### config.mk
export PLATFORM = asap7
export DESIGN_NAME = iterative_alu
export DESIGN_NICKNAME = d
export VERILOG_FILES = /design/src/rtl/alu_pkg.sv /design/src/rtl/alu_muldiv_unit.sv /design/src/rtl/iterative_alu.sv
export SDC_FILE = /design/constraint.sdc
export NUM_CORES = 1
export LEC_CHECK = 0
export BUFFER_PORTS_ARGS = -buffer_cell BUFx2_ASAP7_75t_R
export CAP_MARGIN = 30
export CORE_MARGIN = 1
export CORE_UTILIZATION = 60
export CORNER = WC
export CTS_CLUSTER_SIZE = 10
export DETAILED_ROUTE_END_ITERATION = 10
export GPL_TIMING_DRIVEN = 0
export PLACE_DENSITY = 0.83
export SYNTH_ARGS = -nofsm -noshare
export SYNTH_HDL_FRONTEND = slang
export SYNTH_SLANG_ARGS = --single-unit
export TNS_END_PERCENT = 5
### constraint.sdc
# times in ps, capacitances in fF
create_clock -name clk -period 1680 [get_ports clk]
set_clock_uncertainty 15 [all_clocks]
set_input_delay 252 -clock clk [delete_from_list [all_inputs] [get_ports clk]]
set_output_delay 252 -clock clk [all_outputs]
set_load 2 [all_outputs]
### src/rtl/alu_pkg.sv
// Shared opcodes, FSM states and helpers for the iterative ALU and its
// multiply/divide datapath.
package alu_pkg;

  localparam logic [3:0] ALU_ADD   = 4'b0000;
  localparam logic [3:0] ALU_SUB   = 4'b0001;
  localparam logic [3:0] ALU_AND   = 4'b0010;
  localparam logic [3:0] ALU_OR    = 4'b0011;
  localparam logic [3:0] ALU_NOT   = 4'b0100;
  localparam logic [3:0] ALU_XOR   = 4'b0101;
  localparam logic [3:0] ALU_SLL   = 4'b0110;
  localparam logic [3:0] ALU_SRL   = 4'b0111;
  localparam logic [3:0] ALU_SLT   = 4'b1000;
  localparam logic [3:0] ALU_SLTU  = 4'b1001;
  localparam logic [3:0] ALU_SRA   = 4'b1010;
  localparam logic [3:0] ALU_RSVD  = 4'b1011;
  localparam logic [3:0] ALU_MUL   = 4'b1100;
  localparam logic [3:0] ALU_MULHU = 4'b1101;
  localparam logic [3:0] ALU_DIVU  = 4'b1110;
  localparam logic [3:0] ALU_REMU  = 4'b1111;

  typedef enum logic [1:0] {
    S_IDLE = 2'd0,
    S_EXEC = 2'd1,
    S_DONE = 2'd2
  } state_t;

  // Multiply/divide opcodes all live in the 11xx corner of the map.
  function automatic logic is_iterative(input logic [3:0] op);
    return op[3:2] == 2'b11;
  endfunction

endpackage

### src/rtl/alu_muldiv_unit.sv
// Iterative shift-add multiplier and restoring unsigned divider sharing one
// 2*WIDTH accumulator; runs WIDTH iterations and then pulses done.
module alu_muldiv_unit
  import alu_pkg::*;
#(
  parameter int WIDTH = 32
) (
  input  logic             clk,
  input  logic             reset,
  input  logic             start,
  input  logic [3:0]       op,
  input  logic [WIDTH-1:0] a,
  input  logic [WIDTH-1:0] b,
  output logic             done,
  output logic [WIDTH-1:0] result
);

  localparam int CW = $clog2(WIDTH) + 1;
  localparam logic [CW-1:0] LAST = CW'(WIDTH);

  // acc holds {high, low}: {product high, multiplier} or {remainder, quotient}.
  logic [2*WIDTH-1:0] acc;
  logic [2*WIDTH-1:0] acc_next;
  logic [WIDTH-1:0]   operand;
  logic [CW-1:0]      count;
  logic               running;
  logic               is_div;
  logic               take_high;
  logic [WIDTH:0]     mul_sum;
  logic [WIDTH:0]     div_trial;

  assign mul_sum   = {1'b0, acc[2*WIDTH-1:WIDTH]} + (acc[0] ? {1'b0, operand} : '0);
  assign div_trial = {acc[2*WIDTH-1:WIDTH], acc[WIDTH-1]} - {1'b0, operand};

  // A clear top bit on the trial subtraction means the divisor fit.
  always_comb begin
    acc_next = acc;
    if (is_div) begin
      if (!div_trial[WIDTH]) begin
        acc_next = {div_trial[WIDTH-1:0], acc[WIDTH-2:0], 1'b1};
      end else begin
        acc_next = {acc[2*WIDTH-2:0], 1'b0};
      end
    end else begin
      acc_next = {mul_sum, acc[WIDTH-1:1]};
    end
  end

  always_ff @(posedge clk) begin
    if (reset) begin
      running   <= 1'b0;
      count     <= '0;
      acc       <= '0;
      operand   <= '0;
      is_div    <= 1'b0;
      take_high <= 1'b0;
    end else if (start) begin
      running   <= 1'b1;
      count     <= '0;
      acc       <= {{WIDTH{1'b0}}, a};
      operand   <= b;
      is_div    <= (op == ALU_DIVU) || (op == ALU_REMU);
      take_high <= (op == ALU_MULHU) || (op == ALU_REMU);
    end else if (running) begin
      if (done) begin
        running <= 1'b0;
        count   <= '0;
      end else begin
        acc   <= acc_next;
        count <= count + 1'b1;
      end
    end
  end

  assign done   = running && (count == LAST);
  assign result = take_high ? acc[2*WIDTH-1:WIDTH] : acc[WIDTH-1:0];

endmodule

### src/rtl/iterative_alu.sv
// Handshaked ALU: single-cycle ops resolve at acceptance, multiply/divide
// run through alu_muldiv_unit; results are held until the consumer accepts.
module iterative_alu
  import alu_pkg::*;
#(
  parameter int WIDTH = 32,
  parameter int SHW   = $clog2(WIDTH)
) (
  input  logic             clk,
  input  logic             reset,
  input  logic             InValid,
  output logic             InReady,
  input  logic [WIDTH-1:0] A,
  input  logic [WIDTH-1:0] B,
  input  logic [3:0]       ALUControl,
  output logic             OutValid,
  input  logic             OutReady,
  output logic [WIDTH-1:0] ALUOut,
  output logic             Zero,
  output logic             Busy
);

  state_t           state;
  state_t           state_next;
  logic             accept;
  logic             md_start;
  logic             md_done;
  logic [WIDTH-1:0] md_result;
  logic [WIDTH-1:0] simple_result;
  logic [SHW-1:0]   shamt;

  assign accept   = InValid && InReady;
  assign md_start = accept && is_iterative(ALUControl);
  assign shamt    = B[SHW-1:0];

  alu_muldiv_unit #(.WIDTH(WIDTH)) u_muldiv (
    .clk    (clk),
    .reset  (reset),
    .start  (md_start),
    .op     (ALUControl),
    .a      (A),
    .b      (B),
    .done   (md_done),
    .result (md_result)
  );

  always_comb begin
    simple_result = '0;
    case (ALUControl)
      ALU_ADD:  simple_result = A + B;
      ALU_SUB:  simple_result = A - B;
      ALU_AND:  simple_result = A & B;
      ALU_OR:   simple_result = A | B;
      ALU_NOT:  simple_result = ~A;
      ALU_XOR:  simple_result = A ^ B;
      ALU_SLL:  simple_result = A << shamt;
      ALU_SRL:  simple_result = A >> shamt;
      ALU_SLT:  simple_result = {{(WIDTH-1){1'b0}}, ($signed(A) < $signed(B))};
      ALU_SLTU: simple_result = {{(WIDTH-1){1'b0}}, (A < B)};
      ALU_SRA:  simple_result = $signed(A) >>> shamt;
      default:  simple_result = '0;
    endcase
  end

  always_ff @(posedge clk) begin
    if (reset) begin
      state <= S_IDLE;
    end else begin
      state <= state_next;
    end
  end

  always_comb begin
    state_next = state;
    case (state)
      S_IDLE:  if (accept) state_next = is_iterative(ALUControl) ? S_EXEC : S_DONE;
      S_EXEC:  if (md_done) state_next = S_DONE;
      S_DONE:  if (OutReady) state_next = S_IDLE;
      default: state_next = S_IDLE;
    endcase
  end

  // Result registers only load on a new result, so they hold through DONE and IDLE.
  always_ff @(posedge clk) begin
    if (reset) begin
      ALUOut <= '0;
      Zero   <= 1'b0;
    end else if (accept && !is_iterative(ALUControl)) begin
      ALUOut <= simple_result;
      Zero   <= (simple_result == '0);
    end else if ((state == S_EXEC) && md_done) begin
      ALUOut <= md_result;
      Zero   <= (md_result == '0);
    end
  end

  assign InReady  = (state == S_IDLE);
  assign OutValid = (state == S_DONE);
  assign Busy     = (state != S_IDLE);

endmodule

==> impl_metrics.csv, run 1 <==
group,metric,value,unit
layout,nNetsFinal,3438,
worst_setup_path,reg2regPathDepth,21,
clock_network,ctsResizeCount,0,
power_and_ir_drop,power.density,1110,mW/mm^2
sta,drv_slew,0,
route,viasPerCell,9.66,
logic_synthesis,ys_seq_area_frac,0.114,
route,drc,0,
global_routing,grt_pass1_wl,17300,um
global_routing,first_global_vias,29200,
sta,setup_viol,0,
clock_network,numCtsBuffers,17,
logic_synthesis,syn_area_per_cell,0.110,um^2
power_and_ir_drop,switching_share,0.380,
global_routing,grtUsageTotal,0.202,
clock_network,clock-sinks,140,
power_and_ir_drop,seq_power_share,0.212,
logic_synthesis,synthCells,3261,
placed_design,io_buffers,81,
power_and_ir_drop,leakage,4.83,uW
global_routing,grt_max_degree,17,
layout,mostFrequentLayoutCells,"BUFx2, AND2x2, OA211x2, NAND2x1, INVx1",
logic_synthesis,syn-cell-area,359,um^2
sta,fmax,785,MHz
layout,n_fill_cell,3281,
sta,rsz0062_at_grt,"false",
worst_setup_path,required,1757,ps
sta,layout_setup_ws,407,ps
power_and_ir_drop,internal_power,255,uW
die,dieWidth,26.5,um
power_and_ir_drop,clkPwrFrac,0.242,
run_status,status,"complete, no violations",
clock_network,ctsHoldBuffers,0,
logic_synthesis,synthFlopType,"DFFHQNx1",
layout,post-route-util,0.637,
clock_network,clock_path_buffers,2,
sta,hold_viol_final,0,
die,io_pins,108,
clock_network,h-tree-depth,4,
worst_setup_path,path_class,"flip-flop to flip-flop",
layout,drive_gt1_frac,0.493,
job,drv_cap,0,
worst_hold_path,hold_depth,2,
worst_setup_path,cp-end-kind,"flip-flop",
die,rows,90,
route,antenna_left,0,
worst_hold_path,hold_class,"flip-flop to flip-flop",
route,wire_per_inst,3.47,um
sta,period_share,0.758,
clock_network,postCtsSetupBuffers,0,
clock_network,clock-root-buffer,"BUFx8",
sta,worstMarginPinSlew,186,ps
sta,setup_tns,0,ps
logic_synthesis,ys_ff_latch,140,
logic_synthesis,yosys.cell_types.count,48,
clock_network,clock_latency,119,ps
route,first_pass_iters,6,
power_and_ir_drop,switchingPower,160,uW
placed_design,place_hpwl,10100,um
layout,layout_commonest_cell,"BUFx2",
placed_design,dp_slack,417,ps
sta,period_minus_slack,1273,ps
die,die_area,700,um^2
clock_network,cts_tree,"built",
die,core-area,593,um^2
logic_synthesis,async_flop_share,0,
route,num_vias,34300,
global_routing,overflow,0,
route,drt-initial-drc-count,1150,
die,die_h,26.5,um
power_and_ir_drop,power,420,uW
die,start_util,0.605,
worst_setup_path,cp_max_fo,10,
worst_setup_path,cp-start-kind,"flip-flop",
placed_design,gp_congestion,0.807,
route,wl,12300,um
logic_synthesis,syn-num-nets,3338,
layout,syn_to_final_growth,5.25,%
power_and_ir_drop,peakVddDrop,0.880,mV
layout,antennaDiodeCount,0,
logic_synthesis,yosys_warnings,1,
power_and_ir_drop,combinationalPowerShare,0.545,
sta,slew_headroom,0.418,
clock_network,cts.clk_slew.worst_paths,20,ps
worst_setup_path,critPathArrivalTime,1351,ps
sequential cells by signal, indices dropped and copies added (netlist names):
signal,count
ALUOut,32
Zero,1
state,2
u_muldiv.acc,64
u_muldiv.count,6
u_muldiv.is_div,1
u_muldiv.operand,32
u_muldiv.running,1
u_muldiv.take_high,1
final cells by class:
cell class,instances,area (um^2),area share
Clock inverter,12,1.87,0.00494
Timing Repair Buffer,81,5.90,0.0156
Tap cell,180,5.25,0.0139
Sequential cell,140,40.8,0.108
Clock buffer,20,5.83,0.0154
Multi-Input combinational cell,2535,282,0.746
Buffer,352,26.2,0.0693
Inverter,234,10.2,0.0271
Yosys cell counts (22+ instances only):
library cell	count	area (um^2)
OR3x1	121	10.6
AOI221x1	25	5.10
AOI21x1	89	10.4
DFFHQNx1	140	40.8
AO22x1	49	6.43
OA211x2	263	30.7
MAJx2	58	7.61
XNOR2x2	170	27.3
BUFx2	326	23.8
OAI22x1	22	3.21
XOR2x2	53	8.50
AO21x1	229	20.0
OR4x1	32	3.27
NAND2x1	239	20.9
OA21x2	185	18.9
AO221x1	61	8.89
AND3x1	82	7.17
INVx1	233	10.2
OA22x2	38	5.54
AOI211x1	26	4.55
BUFx3	24	2.10
NOR2x1	152	13.3
OR2x2	86	7.52
OAI21x1	64	7.46
AND4x1	58	5.92
AND2x2	288	25.2
AO32x1	31	3.62
layer usage:
layer / track usage / routed length, um / up-vias
M7: 0.00502 / 33 / -
M6: 0.00178 / 63 / 14
M5: 0.0962 / 994 / 56
M4: 0.0588 / 2100 / 863
M3: 0.420 / 5870 / 4132
M2: 0.403 / 3250 / 17500
M1: - / - / 11800
power by group through the flow:
stage | Sequential [uW] | Clock [uW] | Combinational [uW]
finish | 89.1 | 102 | 229
global route | 89.2 | 104 | 233
CTS | 89.0 | 101 | 223
detailed placement | 91.3 | 0 | 223
global placement | 91.2 | 0 | 221
floorplan | 90.3 | 0 | 188
critical path, cell delays in order (launching register included):
cell      delay (ps)
DFFHQNx1          73
BUFx3             41
BUFx3             51
BUFx3             58
BUFx3             62
BUFx2             75
BUFx2             83
OR2x2             53
FAx1              64
FAx1             117
AOI21x1           31
OA211x2           66
OA211x2           56
OA211x2           58
OA31x2            46
AO221x1           61
AOI21x1           36
OAI21x1           27
AO32x1            54
XNOR2x2           41
AO221x1           50
AOI21x1           20
through the flow:
step / hold slack, ps / std cells / instance area [um^2]
final: 87.8 / 3554 / 378
after global placement: 87.5 / 3522 / 370
after detailed placement: 88.6 / 3522 / 370
after global routing: 91.6 / 3554 / 378
after CTS: 89.0 / 3554 / 378
after floorplan: 82.9 / 3261 / 359
logic make-up (layout without fill, tap and decap cells):
group           count (synthesis)  count (layout)  synth area share
fa+ha+maj                      63              63            0.0241
compound gates               1145            1145             0.381
simple gates                 1098            1098             0.277
buf+inv                       586             699             0.101
xor+xnor                      229             229             0.103
flops                         140             140             0.114
final timing paths:
check / from / to / slack (ps)
worst max-delay path: u_muldiv.acc[0] / u_muldiv.acc[62] / 407
worst min-delay path: u_muldiv.count[3] / u_muldiv.count[3] / 88
worst max register to register: u_muldiv.acc[0] / u_muldiv.acc[62] / 407
worst min register to register: u_muldiv.count[3] / u_muldiv.count[3] / 88
Note: power is estimated with default switching activity, not from simulation.
==> run 2: changes to the inputs <==
clock period = 1280 ps   (was 1680 ps; I/O delays follow)
==> run 2 against run 1 <==
Register-to-register slack worse by 370 ps. Worst hold slack barely moved. Non-clock buffer count rose by 1. Core utilization hardly changed. Critical endpoint unchanged. Largest cell class unchanged. Largest power group unchanged. Highest routed layer unchanged.
==> impl_metrics.csv, run 2 (synthesized netlist as in run 1, its figures left out) <==
group,metric,value,unit
run_status,status,"complete, no violations",
route,drt-initial-drc-count,1118,
sta,fmax,802,MHz
placed_design,place_hpwl,10100,um
placed_design,io_buffers,81,
layout,syn_to_final_growth,5.28,%
global_routing,grt_max_degree,17,
layout,largest_register_ffs,64,
clock_network,h-tree-depth,4,
die,rows,90,
sta,worstMarginPinSlew,182,ps
sta,hold_viol_final,0,
route,num_vias,34400,
global_routing,grtUsageTotal,0.202,
worst_setup_path,cp-start-kind,"flip-flop",
route,wirelength_m2,3260,um
worst_setup_path,r2r_slack,34,ps
sta,holdWs,87.8,ps
layout,drive_gt1_frac,0.494,
clock_network,cts.clk_slew.worst_paths,20,ps
clock_network,cts_tree,"built",
global_routing,first_global_vias,29200,
route,first_pass_iters,6,
route,wire_per_inst,3.46,um
placed_design,dp.cells,3522,
global_routing,overflow,0,
sta,period_share,0.974,
die,start_util,0.605,
job,drv_cap,0,
placed_design,gp_congestion,0.807,
layout,nNetsFinal,3439,
layout,regMostFlops,"u_muldiv.acc",
sta,slew_headroom,0.431,
sta,period_minus_slack,1246,ps
power_and_ir_drop,peakVddDrop,1.15,mV
worst_setup_path,cp_num_buf_inv,7,
route,wl_m3,5850,um
worst_setup_path,cp_slowest_cell,"BUFx2",
worst_setup_path,cp_max_fo,10,
clock_network,numCtsBuffers,17,
route,viasPerCell,9.67,
die,core-area,593,um^2
clock_network,ctsHoldBuffers,0,
worst_setup_path,required,1357,ps
worst_setup_path,path_class,"flip-flop to flip-flop",
power_and_ir_drop,seq_power_share,0.213,
layout,reg_top3,"u_muldiv.acc (64), ALUOut (32), u_muldiv.operand (32)",
power_and_ir_drop,leakage,4.84,uW
worst_setup_path,critPathArrivalTime,1324,ps
layout,mostFrequentLayoutCells,"BUFx2, AND2x2, OA211x2, NAND2x1, INVx1",
sta,setup_tns,0,ps
power_and_ir_drop,internal_power,335,uW
worst_setup_path,cp-end-kind,"flip-flop",
route,wl_m4,2080,um
layout,layout_commonest_cell,"BUFx2",
layout,antennaDiodeCount,0,
die,die_area,700,um^2
power_and_ir_drop,switching_share,0.382,
global_routing,grt_pass1_wl,17300,um
power_and_ir_drop,power.density,1450,mW/mm^2
die,dieWidth,26.5,um
clock_network,clock_latency,119,ps
clock_network,ctsResizeCount,0,
sta,setup_viol,0,
die,io_pins,108,
clock_network,clock-sinks,140,
route,wl,12300,um
worst_setup_path,crit_family,"compound AO/OA/AOI/OAI gates",
power_and_ir_drop,combinationalPowerShare,0.544,
power_and_ir_drop,switchingPower,210,uW
layout,layoutNonFillerInstCount,3555,
sta,rsz0062_at_grt,"false",
worst_setup_path,cpPeakStageDelay,84,ps
worst_setup_path,critPathMostFrequentCell,"BUFx3",
worst_setup_path,path_cells,"BUFx3 -> BUFx3 -> BUFx3 -> BUFx3 -> BUFx2 -> BUFx2 -> OR2x2 -> FAx1 -> FAx1 -> BUFx3 -> AOI21x1 -> OA211x2 -> OA211x2 -> OA211x2 -> OA31x2 -> AO221x1 -> AOI21x1 -> OAI21x1 -> AO32x1 -> XNOR2x2 -> AO221x1 -> AOI21x1",
sta,drv_slew,0,
clock_network,clock-root-buffer,"BUFx8",
worst_hold_path,hold_class,"flip-flop to flip-flop",
die,die_h,26.5,um
route,drc,0,
route,antenna_left,0,
clock_network,clock_path_buffers,2,
power_and_ir_drop,clkPwrFrac,0.243,
==> run 2: cell types whose count changed in the layout (fill, tap and decap cells not counted), sizes merged <==
cell / previous run / this run
BUF: 453 / 454
==> run 2: layout make-up <==
| cell class | count | area (um^2) |
|---|---|---|
| Timing Repair Buffer | 82 | 5.99 |
| Clock buffer | 20 | 5.83 |
| Multi-Input combinational cell | 2535 | 282 |
| Sequential cell | 140 | 40.8 |
| Clock inverter | 12 | 1.87 |
| Tap cell | 180 | 5.25 |
| Buffer | 352 | 26.2 |
| Inverter | 234 | 10.2 |
| Fill cell | 3282 | 215 |
==> run 2: metrics by stage <==
stage,util,cell area (um^2),worst slack (ps),power (uW)
2_1_floorplan,-,359,155,364
3_3_place_gp,0.624,370,22.6,409
3_5_place_dp,0.624,370,16.7,411
4_1_cts,0.637,378,17.1,541
5_1_grt,0.637,378,12.9,558
6_report,0.637,378,33.5,549
==> run 2: path summary, 6_finish.rpt <==
check                         start                 to  cells past startpoint
setup / recovery    u_muldiv.acc[0]   u_muldiv.acc[62]                     22
hold / removal    u_muldiv.count[3]  u_muldiv.count[3]                      2
setup reg to reg    u_muldiv.acc[0]   u_muldiv.acc[62]                     22
hold reg to reg   u_muldiv.count[3]  u_muldiv.count[3]                      2
==> run 2: worst min-delay path: cells and delay by family (launching register included) <==
| family | cells | cell delay (ps) |
|---|---|---|
| AND/OR/NAND/NOR | 2 | 40 |
| flip-flops | 1 | 83 |
==> run 2: timing repair <==
action                                  in CTS  in global routing
setup buffers                                0                  1
endpoints found under the setup margin       0                  1
endpoints found under the hold margin        0                  0
==> run 2: routing by layer <==
layer  vias up  part of all wire  global-route usage
M5          60             0.082              0.0962
M7           -            0.0028             0.00502
M2       17500              0.27               0.403
M6          12            0.0049             0.00178
M3        4109              0.48               0.420
M4         881              0.17              0.0588
M1       11800                 -                   -
==> run 2: power groups by stage <==
stage               clock [uW]  combinational (uW)  sequential (uW)
global placement             0                 289              120
CTS                        133                 292              117
finish                     134                 299              117
detailed placement           0                 291              120
global route               137                 304              117
floorplan                    0                 246              118
==> run 3: changes to the inputs <==
CAP_MARGIN = 20   (was 30)
CORE_MARGIN = 2   (was 1)
SLEW_MARGIN = 20   (was unset)
==> run 3 against run 2 <==
Largest cell class unchanged. Via count grew 2.0%. First-iteration DRC count grew 8.5%. Global-route usage shrank 2.2 points. Routed wire length grew 3.0%. Critical endpoint unchanged.
==> impl_metrics.csv, run 3 (synthesized netlist as in run 1, its figures left out) <==
group,metric,value,unit
clock_network,ctsResizeCount,0,
worst_setup_path,required,1356,ps
clock_network,cts.clk_slew.worst_paths,20,ps
run_status,status,"complete, no violations",
power_and_ir_drop,leakage,4.85,uW
die,die_area,810,um^2
die,io_pins,108,
route,wire_per_inst,3.56,um
route,drc,0,
layout,layout_commonest_cell,"BUFx2",
worst_setup_path,path_class,"flip-flop to flip-flop",
sta,fmax,799,MHz
global_routing,grt_pass1_wl,17900,um
layout,drive_gt1_frac,0.494,
placed_design,place_area,370,um^2
route,num_vias,35100,
global_routing,grtUsagem2,0.341,
sta,slew_headroom,0.481,
worst_setup_path,cp_max_fo,10,
clock_network,postCtsSetupBuffers,0,
job,drv_cap,0,
die,rows,89,
clock_network,h-tree-depth,4,
sta,worstMarginPinSlew,166,ps
sta,setup_tns,0,ps
power_and_ir_drop,power.density,1490,mW/mm^2
sta,hold_viol_final,0,
sta,drv_slew,0,
route,antenna_left,0,
die,dieWidth,28.5,um
worst_setup_path,cp-start-kind,"flip-flop",
route,first_pass_iters,5,
clock_network,clock-root-buffer,"BUFx8",
layout,final_area,378,um^2
layout,regMostFlops,"u_muldiv.acc",
placed_design,gp_congestion,0.829,
clock_network,cts_tree,"built",
sta,period_share,0.978,
sta,setup_viol,0,
layout,largest_register_ffs,64,
global_routing,first_global_vias,30400,
layout,mostFrequentLayoutCells,"BUFx2, AND2x2, OA211x2, NAND2x1, INVx1",
placed_design,place_hpwl,10500,um
layout,reg_top3,"u_muldiv.acc (64), ALUOut (32), u_muldiv.operand (32)",
global_routing,grtUsagem4,0.0552,
clock_network,ctsHoldBuffers,0,
global_routing,use_m3,0.377,
global_routing,grt_max_degree,17,
worst_hold_path,hold_class,"flip-flop to flip-flop",
sta,period_minus_slack,1252,ps
clock_network,numCtsBuffers,17,
die,die_h,28.5,um
layout,nNetsFinal,3439,
global_routing,grtUsageTotal,0.180,
sta,rsz0062_at_grt,"false",
power_and_ir_drop,peakVddDrop,1.39,mV
global_routing,overflow,0,
clock_network,clock_path_buffers,2,
placed_design,io_buffers,81,
die,core-area,585,um^2
clock_network,clock_latency,117,ps
layout,antennaDiodeCount,0,
route,drt-initial-drc-count,1213,
worst_setup_path,critPathArrivalTime,1328,ps
clock_network,clock-sinks,140,
route,wl,12700,um
route,viasPerCell,9.88,
worst_setup_path,cp-end-kind,"flip-flop",
die,start_util,0.613,
global_routing,top_usage_layer,"M3",
layout,syn_to_final_growth,5.40,%
run 3: cell count changes in the layout (fill, tap and decap cells not counted):
cell / change
BUFx24: +3
CKINVDCx6p67: -1
INVx6: -2
INVx5: +2
BUFx10: -2
BUFx4f: -1
INVx3: +1
run 3: worst max-delay path, cell delays in order, from the launching register on:
cell      delay [ps]
DFFHQNx1          74
BUFx3             42
BUFx3             51
BUFx3             58
BUFx3             62
BUFx2             75
BUFx2             86
OR2x2             55
FAx1              60
FAx1              53
BUFx3             50
AOI21x1           16
OA211x2           62
OA211x2           56
OA211x2           58
OA31x2            47
AO221x1           63
AOI21x1           37
OAI21x1           28
AO32x1            54
XNOR2x2           40
AO221x1           50
AOI21x1           22
run 3: stage by stage:
step / power (uW) / setup slack, ps / std cells / hold slack, ps / utilization
after global routing: 571 / 14.4 / 3553 / 92.1 / 0.646
final: 563 / 28.0 / 3553 / 87.9 / 0.646
after global placement: 408 / 37.8 / 3520 / 86.5 / 0.632
after CTS: 555 / 15.0 / 3552 / 89.6 / 0.646
after floorplan: 364 / 155 / 3261 / 82.9 / -
after detailed placement: 412 / 22.9 / 3520 / 88.3 / 0.632
run 3: path summary, 6_finish.rpt:
kind                                           to  slack (ps)         startpoint  cells past startpoint
worst max-delay path             u_muldiv.acc[62]          28    u_muldiv.acc[0]                     22
worst min-delay path            u_muldiv.count[3]          88  u_muldiv.count[3]                      2
worst max register to register   u_muldiv.acc[62]          28    u_muldiv.acc[0]                     22
worst min register to register  u_muldiv.count[3]          88  u_muldiv.count[3]                      2
run 3: layout make-up:
| class | count | area, um^2 |
|---|---|---|
| Timing Repair Buffer | 82 | 5.99 |
| Buffer | 352 | 26.2 |
| Clock buffer | 20 | 6.62 |
| Multi-Input combinational cell | 2535 | 282 |
| Clock inverter | 12 | 1.56 |
| Inverter | 234 | 10.2 |
| Tap cell | 178 | 5.19 |
| Sequential cell | 140 | 40.8 |
| Fill cell | 3012 | 207 |
run 3: power breakdown:
| part | leakage (uW) | internal [uW] | switching [uW] | total, uW |
|---|---|---|---|---|
| Combinational | 4.32 | 142 | 154 | 301 |
| Sequential | 0.366 | 112 | 4.84 | 117 |
| Clock | 0.165 | 92.6 | 52.3 | 145 |
| Total | 4.85 | 347 | 211 | 563 |
run 3: routing by layer:
metal,vias up,wire length (um),part of all wire
M1,11800,-,-
M2,17700,3170,0.25
M3,4454,6010,0.47
M4,1020,2160,0.17
M5,74,1250,0.098
M6,16,43,0.0034
M7,-,32,0.0025
